===== src/rtl/adder_arbiter_pkg.sv =====
// Shared types and helpers for the round-robin adder arbiter.
package adder_arbiter_pkg;

  // Operation sequencing: grant, registered add, then hold the response.
  typedef enum logic [1:0] {
    IDLE = 2'd0,
    EXEC = 2'd1,
    RESP = 2'd2
  } state_t;

  localparam int DEFAULT_WIDTH = 8;
  localparam int OPCNT_W       = 16;

  // Next requester index after idx, wrapping modulo n.
  function automatic int rr_next(input int idx, input int n);
    return (idx + 1 >= n) ? 0 : idx + 1;
  endfunction

endpackage


===== src/rtl/adder_arbiter_core.sv =====
// Purely combinational WIDTH-bit adder producing {carry, sum}.
module adder_core
  import adder_arbiter_pkg::*;
#(
  parameter int WIDTH = DEFAULT_WIDTH
) (
  input  logic [WIDTH-1:0] i_a,
  input  logic [WIDTH-1:0] i_b,
  output logic [WIDTH-1:0] o_sum,
  output logic             o_carry
);

  // Zero-extend both operands so the carry lands in the top bit.
  assign {o_carry, o_sum} = {1'b0, i_a} + {1'b0, i_b};

endmodule


===== src/rtl/adder_arbiter.sv =====
// Round-robin arbiter sharing one adder between NREQ valid/ready requesters.
// Each accepted request runs IDLE -> EXEC -> RESP; the response is held
// until the granted requester accepts it.
module adder_arbiter
  import adder_arbiter_pkg::*;
#(
  parameter int WIDTH    = DEFAULT_WIDTH,
  parameter int NREQ     = 2,
  parameter int SATURATE = 0
) (
  input  logic                  clk,
  input  logic                  rst_n,
  input  logic                  ena,
  input  logic [NREQ-1:0]       req_valid,
  output logic [NREQ-1:0]       req_ready,
  input  logic [NREQ*WIDTH-1:0] req_x,
  input  logic [NREQ*WIDTH-1:0] req_y,
  output logic [NREQ-1:0]       rsp_valid,
  input  logic [NREQ-1:0]       rsp_ready,
  output logic [WIDTH-1:0]      rsp_sum,
  output logic                  rsp_carry,
  output logic                  busy,
  output logic [OPCNT_W-1:0]    op_count
);

  localparam int IDXW = (NREQ > 2) ? 2 : 1;

  state_t             r_state;
  state_t             w_state_nxt;
  logic [IDXW-1:0]    r_prio;
  logic [IDXW-1:0]    r_gnt;
  logic [IDXW-1:0]    w_sel;
  logic               w_found;
  logic               w_hs;
  logic               w_rsp_hs;
  logic [WIDTH-1:0]   r_x_p0;
  logic [WIDTH-1:0]   r_y_p0;
  logic [WIDTH-1:0]   w_add_sum;
  logic               w_add_carry;
  logic [WIDTH-1:0]   r_sum_p1;
  logic               r_carry_p1;
  logic [OPCNT_W-1:0] r_op_count;

  // Clamp to all-ones on carry-out when saturation is enabled.
  function automatic logic [WIDTH-1:0] sat_sum(input logic [WIDTH-1:0] s,
                                               input logic             c);
    if ((SATURATE != 0) && c) return '1;
    return s;
  endfunction

  // Scan requesters starting at prio, wrapping, and pick the first valid one.
  always_comb begin
    int idx;
    idx     = int'(r_prio);
    w_found = 1'b0;
    w_sel   = '0;
    for (int k = 0; k < NREQ; k++) begin
      if (!w_found && req_valid[idx[IDXW-1:0]]) begin
        w_found = 1'b1;
        w_sel   = idx[IDXW-1:0];
      end
      idx = rr_next(idx, NREQ);
    end
  end

  // A grant is only offered from IDLE with ena high; valid is implied by w_found.
  assign w_hs     = (r_state == IDLE) && ena && w_found;
  assign w_rsp_hs = (r_state == RESP) && rsp_ready[r_gnt];

  // One-hot request accept toward the selected requester.
  always_comb begin
    req_ready = '0;
    if (w_hs) req_ready[w_sel] = 1'b1;
  end

  // One-hot response valid toward the granted requester while holding.
  always_comb begin
    rsp_valid = '0;
    if (r_state == RESP) rsp_valid[r_gnt] = 1'b1;
  end

  // State register.
  always_ff @(posedge clk) begin
    if (!rst_n) r_state <= IDLE;
    else        r_state <= w_state_nxt;
  end

  // Next-state logic: EXEC always lasts one cycle, RESP waits for acceptance.
  always_comb begin
    w_state_nxt = r_state;
    case (r_state)
      IDLE:    if (w_hs) w_state_nxt = EXEC;
      EXEC:    w_state_nxt = RESP;
      RESP:    if (w_rsp_hs) w_state_nxt = IDLE;
      default: w_state_nxt = IDLE;
    endcase
  end

  // Grant owner and rotating priority, updated on each accepted request.
  always_ff @(posedge clk) begin
    if (!rst_n) begin
      r_prio <= '0;
      r_gnt  <= '0;
    end else if (w_hs) begin
      r_gnt  <= w_sel;
      r_prio <= IDXW'(rr_next(int'(w_sel), NREQ));
    end
  end

  // Stage p0: operand capture at the request handshake
  always_ff @(posedge clk) begin
    if (w_hs) begin
      r_x_p0 <= req_x[w_sel*WIDTH +: WIDTH];
      r_y_p0 <= req_y[w_sel*WIDTH +: WIDTH];
    end
  end

  adder_core #(
    .WIDTH (WIDTH)
  ) u_adder_core (
    .i_a     (r_x_p0),
    .i_b     (r_y_p0),
    .o_sum   (w_add_sum),
    .o_carry (w_add_carry)
  );

  // Stage p1: registered sum/carry, held stable through RESP
  always_ff @(posedge clk) begin
    if (!rst_n) begin
      r_sum_p1   <= '0;
      r_carry_p1 <= 1'b0;
    end else if (r_state == EXEC) begin
      r_sum_p1   <= sat_sum(w_add_sum, w_add_carry);
      r_carry_p1 <= w_add_carry;
    end
  end

  // Completed-operation counter, sticking at its maximum.
  always_ff @(posedge clk) begin
    if (!rst_n) begin
      r_op_count <= '0;
    end else if (w_rsp_hs && (r_op_count != '1)) begin
      r_op_count <= r_op_count + OPCNT_W'(1);
    end
  end

  assign rsp_sum   = r_sum_p1;
  assign rsp_carry = r_carry_p1;
  assign busy      = (r_state != IDLE);
  assign op_count  = r_op_count;

endmodule

===== config.mk =====
export PLATFORM = asap7
export DESIGN_NAME = adder_arbiter
export DESIGN_NICKNAME = d
export VERILOG_FILES = /design/src/rtl/adder_arbiter_pkg.sv /design/src/rtl/adder_arbiter_core.sv /design/src/rtl/adder_arbiter.sv
export SDC_FILE = /design/constraint.sdc
export NUM_CORES = 1
export LEC_CHECK = 0
export ABC_AREA = 1
export BUFFER_PORTS_ARGS = -buffer_cell BUFx2_ASAP7_75t_R
export CAP_MARGIN = 20
export CELL_PAD_IN_SITES_DETAIL_PLACEMENT = 0
export CELL_PAD_IN_SITES_GLOBAL_PLACEMENT = 1
export CORE_MARGIN = 1.5
export CORE_UTILIZATION = 30
export CORNER = TC
export CTS_CLUSTER_DIAMETER = 40
export CTS_CLUSTER_SIZE = 10
export DETAILED_ROUTE_END_ITERATION = 12
export GPL_ROUTABILITY_DRIVEN = 0
export GPL_TIMING_DRIVEN = 0
export PLACE_DENSITY_LB_ADDON = 0.1
export SLEW_MARGIN = 10
export SYNTH_ARGS = -nofsm -noshare
export SYNTH_HDL_FRONTEND = slang
export SYNTH_SLANG_ARGS = --single-unit

===== constraint.sdc =====
# times in ps, capacitances in fF
create_clock -name clk -period 830 [get_ports clk]
set_input_delay 83 -clock clk [delete_from_list [all_inputs] [get_ports clk]]
set_output_delay 83 -clock clk [all_outputs]
set_load 5 [all_outputs]

==> Word-level counts from Yosys, hierarchy flattened <==
Index checks and enable logic that the tools add are counted.
{ "totals": {"register_bits": 45, "inputBits": 39, "word_cells": 59} }
{ "classes": {"n_addsub": 4, "magnitude_cmp": 8, "eq_ne": 5, "n_shift": 2, "muxes": 21, "reduce_logical": 11} }
{ "op_table": {"columns": ["cell", "n"], "rows": [
  ["16-bit by 5-bit indexed part select with 8-bit output", 2],
  ["16-bit by 1-bit adder with 16-bit output, second input constant", 1],
  ["16-bit != test, second input constant", 1],
  ["1-bit 2-to-1 mux", 14],
  ["8-bit by 8-bit adder with 9-bit output", 1],
  ["1-bit by 2-bit less-than comparator with 1-bit output, second input constant", 4],
  ["2-bit 2-to-1 mux", 4],
  ["1-bit logical AND", 7],
  ["2-bit case mux with 3 select lines", 1],
  ["1-bit by 1-bit adder with 2-bit output, second input constant", 2],
  ["2-bit greater-or-equal comparator, second input constant", 2],
  ["2-bit != test, second input constant", 2],
  ["1-bit demux with 1-bit select", 2],
  ["2-bit by 1-bit == test with 1-bit output, second input constant", 1],
  ["2-bit == test, second input constant", 1],
  ["1-bit greater-or-equal comparator, second input constant", 2],
  ["2-bit zero test", 1],
  ["2-bit AND reduction", 1],
  ["2-bit nonzero test", 1],
  ["1-bit zero test", 1]
]} }

==> Longest topological paths before layout <==
Gate-level depths: netlist (run 1).
{ "logic_depth": {"ltp_word": 12, "depth_mapped": 9} }

==> Modules after synthesis <==
Synthesis (run 1) repeated with hierarchy kept, for this count alone.
{ "hier_totals": {"cells_unflattened": 374, "area_unflattened_um2": 42.836} }
{ "modules_own_cells": {"columns": ["module", "instances", "cells_per_inst", "area_per_inst_um2", "seq_area_each_um2"], "rows": [
  ["adder_arbiter", 1, 302, 35.531, 13.122],
  ["adder_core", 1, 72, 7.305, 0.000]
]} }

==> Least setup slack after synthesis (run 1) <==
Ideal clock, no wire load.
{ "synth_timing": {"kind": "register -> output", "start": "reg r_state[1]", "end": "out req_ready[0]", "arrival_ps": 244.3, "path_slack_ps": 502.7, "path_stages_with_launch": 6, "n_path_buf": 1, "path_cell_list": "DFFHQNx1 > NAND2x1 > NOR3x1 > INVx2 > NOR2x1 > BUFx3"} }
{ "synth_between": {"elab_chain_len": 4} }
{ "synth_rtl": {"columns": ["element", "line_no", "text"], "rows": [
  ["from (decl)", "adder_arbiter.sv:28", "state_t r_state;"],
  ["from (signal assigned)", "adder_arbiter.sv:85", "else r_state <= w_state_nxt;"],
  ["2-bit zero test", "adder_arbiter.sv:67", "assign w_hs = (r_state == IDLE) && ena && w_found;"],
  ["1-bit logical AND (2 in series)", "adder_arbiter.sv:67", null],
  ["2-bit 2-to-1 mux", "adder_arbiter.sv:73", "if (w_hs) req_ready[w_sel] = 1'b1;"],
  ["to (decl)", "adder_arbiter.sv:15", "output logic [NREQ-1:0] req_ready,"]
]} }
Every way passes these cells.

==> Worst setup path in the final report (run 1) <==
Same ends and word-level chain as after synthesis.

==> impl_metrics.env, run 1 <==
export IMPL_status="complete, no violations"
export IMPL_yosysMostFrequentCell="INVx1"
export IMPL_die_h_um=14.3
export IMPL_die_width_um=14.3
export IMPL_syn_avg_cell_area_um2=0.125
export IMPL_reg2reg_depth=9
export IMPL_synth_ff_latch_count=45
export IMPL_path_cells="NAND2x1 -> NOR3x1 -> INVx2 -> NOR2x1 -> BUFx3 -> BUFx2"
export IMPL_clk_latency_ps=58
export IMPL_fin_crit_sh_pct=52.0
export IMPL_synth_area_leaders="DFFHQNx1 34%, NOR2x1 8.8%, AOI21x1 8.8%"
export IMPL_cts_path_max_buffers=2
export IMPL_dieArea_um2=206
export IMPL_syn_inst=310
export IMPL_synth_top_cells_by_count="48 x INVx1, 45 x DFFHQNx1, 39 x NOR2x1"
export IMPL_synth_top_area_share_pct=34.0
export IMPL_area_growth_syn_to_layout_pct=21.1
export IMPL_finalMaxSlewViolations=0
export IMPL_fillCellCount=663
export IMPL_nets=425
export IMPL_setup_viol=0
export IMPL_p_leak_nw=38.2
export IMPL_synth_cell_types=28
export IMPL_grt_max_degree=14
export IMPL_grt_pass1_wl_um=1310
export IMPL_dr_pass1_iters=2
export IMPL_arrival_ps=349
export IMPL_power_density_mw_per_mm2=3830
export IMPL_ios=69
export IMPL_grt_ovfl_total=0
export IMPL_fmax_mhz=2310
export IMPL_holdBufCountCts=0
export IMPL_cts_tree="done"
export IMPL_tns_ps=0
export IMPL_reg2reg_to="op_count[8]"
export IMPL_cp_required_ps=747
export IMPL_worstHoldPathType="in -> reg"
export IMPL_hp_start="req_y[1]"
export IMPL_min_period_ps=432
export IMPL_dpl_cell_area_um2=46.0
export IMPL_yosysWarnings=1
export IMPL_ys_flop_type="DFFHQNx1"
export IMPL_via_per_inst=5.62
export IMPL_postCtsResizedCells=0
export IMPL_track_usage_pct=5.03
export IMPL_yosysTopAreaCell="DFFHQNx1"
export IMPL_crit_path_end_kind="output pin"
export IMPL_worst_path_max_fanout=10
export IMPL_hpwl_um=666
export IMPL_final_area_um2=46.8
export IMPL_r2r_slack_ps=510
export IMPL_drcViolationCount=0
export IMPL_drt_iter0_drc=64
export IMPL_slowest_delay_ps=70
export IMPL_hold_depth=2
export IMPL_reg2reg_from="op_count[0]"
export IMPL_crit_path_start_kind="flop"
export IMPL_drive_above_1_share_pct=33.8
export IMPL_root_buffer="BUFx4"
export IMPL_cp_num_buf_inv=3
export IMPL_row_count=41
export IMPL_total_power_uw=179
export IMPL_ys_seq_area_share_pct=34.0
export IMPL_grt_pass1_vias=2529
export IMPL_cts_max_level=2
export IMPL_wl_um=826
export IMPL_cts_sinks=45
export IMPL_relSlewSlack_pct=74.0
export IMPL_crit_slowest_cell="DFFHQNx1"
export IMPL_crit_family="simple AND/OR/NAND/NOR gates"
export IMPL_tightest_slew_ps=83.1
export IMPL_holdPathEnd="r_y_p0[1]"
export IMPL_numCtsBuffers=5
export IMPL_worstSetupPathType="reg -> out"
export IMPL_core_um2=125
export IMPL_syn_num_nets=350
export IMPL_vias=2624
export IMPL_ant_nets=0
export IMPL_postSynth_asyncResetShare_pct=0
export IMPL_vdd_ir_drop_max_mv=1.50
export IMPL_finClkSkew_ps=3.40
export IMPL_cts_setup_buffers=0
export IMPL_syn_area_um2=38.6
export IMPL_hold_violations=0
export IMPL_numPortBuffers=68
export IMPL_drv_cap=0
export IMPL_rsz0062_at_grt="false"
export IMPL_start_util_pct=30.9
export IMPL_clk_pin_slew_ps=28
export IMPL_diodes=0
export IMPL_wire_per_inst_um=1.77
-- metrics by stage --
step | setup WS [ps] | utilization (%) | std cells | hold slack, ps
2_1_floorplan | 503 | - | 310 | 51.4
3_3_place_gp | 447 | 36.8 | 460 | 53.1
3_5_place_dp | 448 | 36.8 | 460 | 53.5
4_1_cts | 393 | 37.4 | 467 | 40.4
5_1_grt | 376 | 37.4 | 467 | 37.2
6_report | 398 | 37.4 | 467 | 41.1
-- placed cells by master, fill, tap and decap left out, drive strengths merged, types with 2 or more instances in the layout --
cell    Yosys  layout
AND2        7       7
AND3        2       2
AO21       12      12
AO22        4       4
AO221      12      12
AOI21      29      29
BUF         8      82
DFFHQN     45      45
INV        53      54
NAND2      40      40
NAND3       2       2
NOR2       43      43
NOR3        3       3
OA21        6       6
OA211       2       2
OAI21      19      19
OR2         3       3
XOR2       16      16
-- registers in the layout (all words and copies together), names as in the netlist --
signal	flops
r_y_p0	8
r_gnt	1
op_count	16
r_x_p0	8
rsp_carry	1
r_prio	1
r_state	2
rsp_sum	8
-- report_power, final --
group	switching (mW)	leakage, nW	internal (mW)
registers	0.00720	10.1	0.0736
logic	0.0312	27.1	0.0291
clock network	0.0214	0.981	0.0165
total	0.0598	38.2	0.119
-- routing by layer --
metal / vias to the layer above / GRT usage [%] / routed length (um)
M2: 1358 / 12.6 / 416
M1: 1139 / - / -
M4: 35 / 2.71 / 65
M3: 92 / 7.90 / 309
M7: - / 0 / 0
M6: 0 / 0 / 0
M5: 0 / 1.78 / 34
-- final cells by class --
cell class              instances  area [um^2]  area share, %
repair buffers                 68         4.96           10.6
clock inverters                 1       0.0729          0.156
multi-input cells             204         22.4           47.9
flip-flops and latches         45         13.1           28.1
inverters                      53         2.39           5.11
well taps                      82         2.39           5.11
clock buffers                   6        0.714           1.53
plain buffers                   8        0.714           1.53
-- worst max path at each step --
stage,start,endpoint,slack (ps),cells after the start
after floorplan,r_state[1],req_ready[0],503,5
after global placement,req_valid[0],req_ready[0],447,7
after detailed placement,req_valid[0],req_ready[0],448,7
after CTS,r_state[1],req_ready[0],393,6
after global routing,r_state[1],req_ready[0],376,6
final,r_state[1],req_ready[0],398,6
-- cell families (layout without fill, tap and decap cells) --
logic type	count (synthesis)	count (layout)	synth area share, %
simple gates	102	102	25.1
compound gates	84	84	25.3
buf+inv	61	136	8.04
flops	45	45	34.0
xor+xnor	17	17	7.06
fa+ha+maj	1	1	0.528
(Power assumes the default switching activity.)
==> run 2: changes to the inputs <==
==> constraint.sdc (replaced) <==
# times in ps, capacitances in fF
create_clock -name clk -period 370 [get_ports clk]
set_input_delay 37 -clock clk [delete_from_list [all_inputs] [get_ports clk]]
set_output_delay 37 -clock clk [all_outputs]
set_load 5 [all_outputs]
==> run 2 against run 1 <==
Wire length is 1.5% higher. Sequential power is 120% higher. Design area is 4.5% higher. Clock power is 130% higher. First-iteration DRC count is 13% lower. Count of clock-buffer cells in the layout stayed put. Sequential share of layout area is 1.2 points lower. Critical path depth stayed put. Critical path type unchanged. Highest routed layer unchanged.
==> impl_metrics.env, run 2 (synthesis results as in run 1) <==
export IMPL_worstHoldPathType="in -> reg"
export IMPL_clk_pin_slew_ps=28
export IMPL_relSlewSlack_pct=75.0
export IMPL_vdd_ir_drop_max_mv=3.39
export IMPL_root_buffer="BUFx4"
export IMPL_nets=450
export IMPL_ios=69
export IMPL_worst_path_max_fanout=10
export IMPL_sw_frac_of_total_pct=33.4
export IMPL_dp_cells=460
export IMPL_drive_above_1_share_pct=38.8
export IMPL_cts_path_max_buffers=2
export IMPL_final_common_cell="BUFx2"
export IMPL_numCtsBuffers=5
export IMPL_power_share_sequential_pct=44.5
export IMPL_cts_sinks=45
export IMPL_cts_max_level=2
export IMPL_grt_pass1_vias=2614
export IMPL_die_h_um=14.3
export IMPL_min_period_ps=349
export IMPL_start_util_pct=30.9
export IMPL_final_cells=492
export IMPL_holdWs_ps=2.83
export IMPL_drcViolationCount=0
export IMPL_p_sw_uw=136
export IMPL_numPortBuffers=68
export IMPL_status="complete, no violations"
export IMPL_hpwl_um=666
export IMPL_power_frac_comb_pct=34.5
export IMPL_tightest_slew_ps=80.0
export IMPL_setup_viol=0
export IMPL_diodes=0
export IMPL_wl_um=838
export IMPL_p_clk_share_pct=21.0
export IMPL_power_density_mw_per_mm2=8340
export IMPL_dr_pass1_iters=4
export IMPL_drt_iter0_drc=56
export IMPL_cp_required_ps=333
export IMPL_hold_violations=0
export IMPL_die_width_um=14.3
export IMPL_mostFrequentLayoutCells="98 x BUFx2, 48 x INVx1, 44 x DFFHQNx1, 38 x NOR2x1, 36 x NAND2x1"
export IMPL_core_um2=125
export IMPL_internal_power_uw=271
export IMPL_rsz0062_at_grt="false"
export IMPL_fin_crit_sh_pct=94.4
export IMPL_cts_tree="done"
export IMPL_ant_nets=0
export IMPL_tns_ps=0
export IMPL_clk_latency_ps=60
export IMPL_fmax_mhz=2860
export IMPL_finalMaxSlewViolations=0
export IMPL_p_leak_nw=40.1
export IMPL_drv_cap=0
export IMPL_grt_ovfl_total=0
export IMPL_arrival_ps=312
export IMPL_total_power_uw=407
export IMPL_grt_pass1_wl_um=1330
export IMPL_worstSetupPathType="reg -> out"
export IMPL_via_per_inst=5.54
export IMPL_dieArea_um2=206
export IMPL_wire_per_inst_um=1.70
export IMPL_grt_max_degree=14
export IMPL_row_count=41
export IMPL_finClkSkew_ps=3.89
export IMPL_track_usage_pct=5.05
export IMPL_crit_path_end_kind="output pin"
export IMPL_area_growth_syn_to_layout_pct=26.5
export IMPL_vias=2727
export IMPL_crit_path_start_kind="flop"
export IMPL_largest_reg_flops=16
-- run 2: final timing paths --
| check | from | to | slack, ps | cells past startpoint |
|---|---|---|---|---|
| worst max-delay path | r_state[1] | req_ready[0] | 21 | 6 |
| worst min register to register | op_count[14] | op_count[14] | 53 | 1 |
| worst max register to register | op_count[0] | op_count[8] | 49 | 9 |
| worst min-delay path | req_x[5] | r_x_p0[5] | 3 | 2 |
-- run 2: stage by stage --
stage               worst slack, ps  cell area, um^2  utilization, %
floorplan                      71.9             38.6               -
global placement               44.9             46.0            36.8
detailed placement             45.2             46.0            36.8
CTS                            2.72             48.1            38.5
global route                  0.707             48.9            39.1
finish                         20.6             48.9            39.1
-- run 2: cell type report --
| class | count | area [um^2] |
|---|---|---|
| Clock buffer | 6 | 0.714 |
| Inverter | 53 | 2.39 |
| Tap cell | 82 | 2.39 |
| Timing Repair Buffer | 93 | 6.78 |
| Sequential cell | 45 | 13.1 |
| Fill cell | 654 | 76.1 |
| Buffer | 8 | 0.714 |
| Multi-Input combinational cell | 204 | 22.7 |
| Clock inverter | 1 | 0.0729 |
-- run 2: power by group through the flow --
| stage | logic [mW] | registers, mW | clock network, mW |
|---|---|---|---|
| 2_1_floorplan | 0.116 | 0.186 | 0 |
| 3_3_place_gp | 0.137 | 0.188 | 0 |
| 3_5_place_dp | 0.137 | 0.188 | 0 |
| 4_1_cts | 0.141 | 0.182 | 0.0881 |
| 5_1_grt | 0.150 | 0.183 | 0.0915 |
| 6_report | 0.141 | 0.181 | 0.0855 |
-- run 2: repair_timing --
item / in CTS / in global routing
hold buffers: 16 / 9
setup buffers: 0 / 0
hold endpoints to repair: 16 / 9
endpoints found under the setup margin: 1 / 1
cloned: 0 / 0
resized for setup: 2 / 2
-- run 2: metal layers --
layer	wire length (um)	track usage (%)	part of all wire (%)
M7	0	0	0
M2	422	12.7	50
M6	0	0	0
M4	61	2.56	7.3
M5	35	1.82	4.2
M3	319	8.01	38
-- run 2: worst max-delay path, cell delays in order, from the launching register on --
cell	delay, ps
DFFHQNx1	74
NAND2x2	30
NOR3x2	32
INVx2	27
NOR2x2	25
BUFx3	32
BUFx2	31
==> run 3: changes to the inputs <==
--- a/config.mk
+++ b/config.mk
@@ -6,7 +6,6 @@
 export NUM_CORES = 1
 export LEC_CHECK = 0
 export ABC_AREA = 1
-export BUFFER_PORTS_ARGS = -buffer_cell BUFx2_ASAP7_75t_R
 export CAP_MARGIN = 20
 export CELL_PAD_IN_SITES_DETAIL_PLACEMENT = 0
 export CELL_PAD_IN_SITES_GLOBAL_PLACEMENT = 1
@@ -16,6 +15,7 @@
 export CTS_CLUSTER_DIAMETER = 40
 export CTS_CLUSTER_SIZE = 10
 export DETAILED_ROUTE_END_ITERATION = 12
+export DONT_BUFFER_PORTS = 1
 export GPL_ROUTABILITY_DRIVEN = 0
 export GPL_TIMING_DRIVEN = 0
 export PLACE_DENSITY_LB_ADDON = 0.1
==> run 3 against run 2 <==
First-iteration DRC count increased by 11%. Worst hold slack improved by 1.0 ps. Cell count decreased by 9.8%. Die area stayed put. Count of clock-buffer cells in the layout increased by 2. Largest cell class unchanged. Largest power group unchanged.
==> impl_metrics.env, run 3 (synthesis results as in run 1) <==
export IMPL_status="complete, no violations"
export IMPL_drive_above_1_share_pct=30.9
export IMPL_postLayoutCoreUtil_pct=36.2
export IMPL_vias=2631
export IMPL_final_common_cell="BUFx2"
export IMPL_fin_crit_sh_pct=92.9
export IMPL_place_ws_ps=34.2
export IMPL_numCtsBuffers=5
export IMPL_hold_violations=0
export IMPL_nets=401
export IMPL_die_h_um=14.3
export IMPL_crit_path_start_kind="flop"
export IMPL_fillCellCount=651
export IMPL_area_growth_syn_to_layout_pct=17.1
export IMPL_finalMaxSlewViolations=0
export IMPL_die_width_um=14.3
export IMPL_numPortBuffers=0
export IMPL_setup_slack_ps=26.3
export IMPL_hpwl_um=669
export IMPL_mostFrequentLayoutCells="52 x BUFx2, 48 x INVx1, 43 x DFFHQNx1, 38 x NOR2x1, 36 x NAND2x1"
export IMPL_ant_nets=0
export IMPL_grt_ovfl_total=0
export IMPL_min_period_ps=344
export IMPL_dieArea_um2=206
export IMPL_grt_pass1_wl_um=1330
export IMPL_setup_viol=0
export IMPL_cts_max_level=2
export IMPL_vdd_ir_drop_max_mv=3.35
export IMPL_largest_reg_flops=16
export IMPL_worstSetupPathType="reg -> out"
export IMPL_worstHoldPathType="in -> reg"
export IMPL_via_per_inst=5.93
export IMPL_wire_per_inst_um=1.96
export IMPL_fmax_mhz=2910
export IMPL_power_density_mw_per_mm2=8940
export IMPL_start_util_pct=30.9
export IMPL_arrival_ps=307
export IMPL_cp_required_ps=333
export IMPL_finClkSkew_ps=3.08
export IMPL_seqCellArea_um2=13.2
export IMPL_clk_latency_ps=58
export IMPL_clk_pin_slew_ps=26
export IMPL_grt_pass1_vias=2469
export IMPL_track_usage_pct=5.20
export IMPL_row_count=41
export IMPL_cts_sinks=45
export IMPL_holdWs_ps=3.84
export IMPL_grt_max_degree=13
export IMPL_multiInputGateArea_um2=22.7
export IMPL_cts_tree="done"
export IMPL_rsz0062_at_grt="false"
export IMPL_drt_iter0_drc=62
export IMPL_crit_path_end_kind="output pin"
export IMPL_tns_ps=0
export IMPL_drcViolationCount=0
export IMPL_cts_path_max_buffers=2
export IMPL_root_buffer="BUFx4"
export IMPL_diodes=0
export IMPL_ios=69
export IMPL_drv_cap=0
export IMPL_core_um2=125
export IMPL_p_leak_nw=35.1
export IMPL_tightest_slew_ps=84.6
export IMPL_cts_setup_buffers=0
export IMPL_worst_path_max_fanout=10
export IMPL_relSlewSlack_pct=73.5
export IMPL_dr_pass1_iters=4
export IMPL_wl_um=869
==> run 3: final timing paths <==
| kind | start | cells past startpoint | slack, ps | to |
|---|---|---|---|---|
| worst max register to register | op_count[0] | 9 | 49 | op_count[11] |
| worst max-delay path | r_state[1] | 5 | 26 | req_ready[0] |
| worst min-delay path | req_x[7] | 2 | 4 | r_x_p0[7] |
| worst min register to register | rsp_sum[1] | 1 | 52 | rsp_sum[1] |
==> run 3: what timing repair did <==
item,4_1_cts,5_1_grt
hold endpoints to repair,25,4
resized for setup,2,3
setup endpoints to repair,2,1
hold buffers,40,4
==> run 3: worst max-delay path, cell delays in order, from the launching register on <==
cell and delay [ps]:
DFFHQNx2 77, NAND2x2 37, NOR3x2 38, INVx2 27
NOR2x2 26, BUFx3 36
==> run 3: area by class of cell <==
| cell class | instances | area share [%] |
|---|---|---|
| tap | 82 | 5.29 |
| inverter | 53 | 5.29 |
| timing repair buffer | 44 | 7.09 |
| multi-input combinational | 204 | 50.1 |
| buffer | 8 | 1.58 |
| clock buffer | 8 | 1.61 |
| sequential | 45 | 29.1 |
==> run 3: routing by layer <==
metal | global-route usage (%) | up-vias | wire length (um)
M2 | 12.5 | 1389 | 407
M3 | 7.88 | 116 | 320
M7 | 0 | - | 0
M4 | 3.29 | 35 | 85
M5 | 2.33 | 0 | 56
M1 | - | 1091 | -
M6 | 0 | 0 | 0
==> run 3: per-stage QoR <==
step,cell area (um^2),total power [mW],instances
global route,45.2,0.422,444
detailed placement,41.0,0.315,392
CTS,44.9,0.409,440
finish,45.2,0.405,444
floorplan,38.6,0.302,310
global placement,41.0,0.314,392
==> run 3: report_power, final <==
group / switching [mW] / leakage [nW] / internal [mW]
logic: 0.0729 / 24.1 / 0.0698
registers: 0.0165 / 10.2 / 0.165
clock network: 0.0476 / 0.801 / 0.0325
total: 0.137 / 35.1 / 0.268
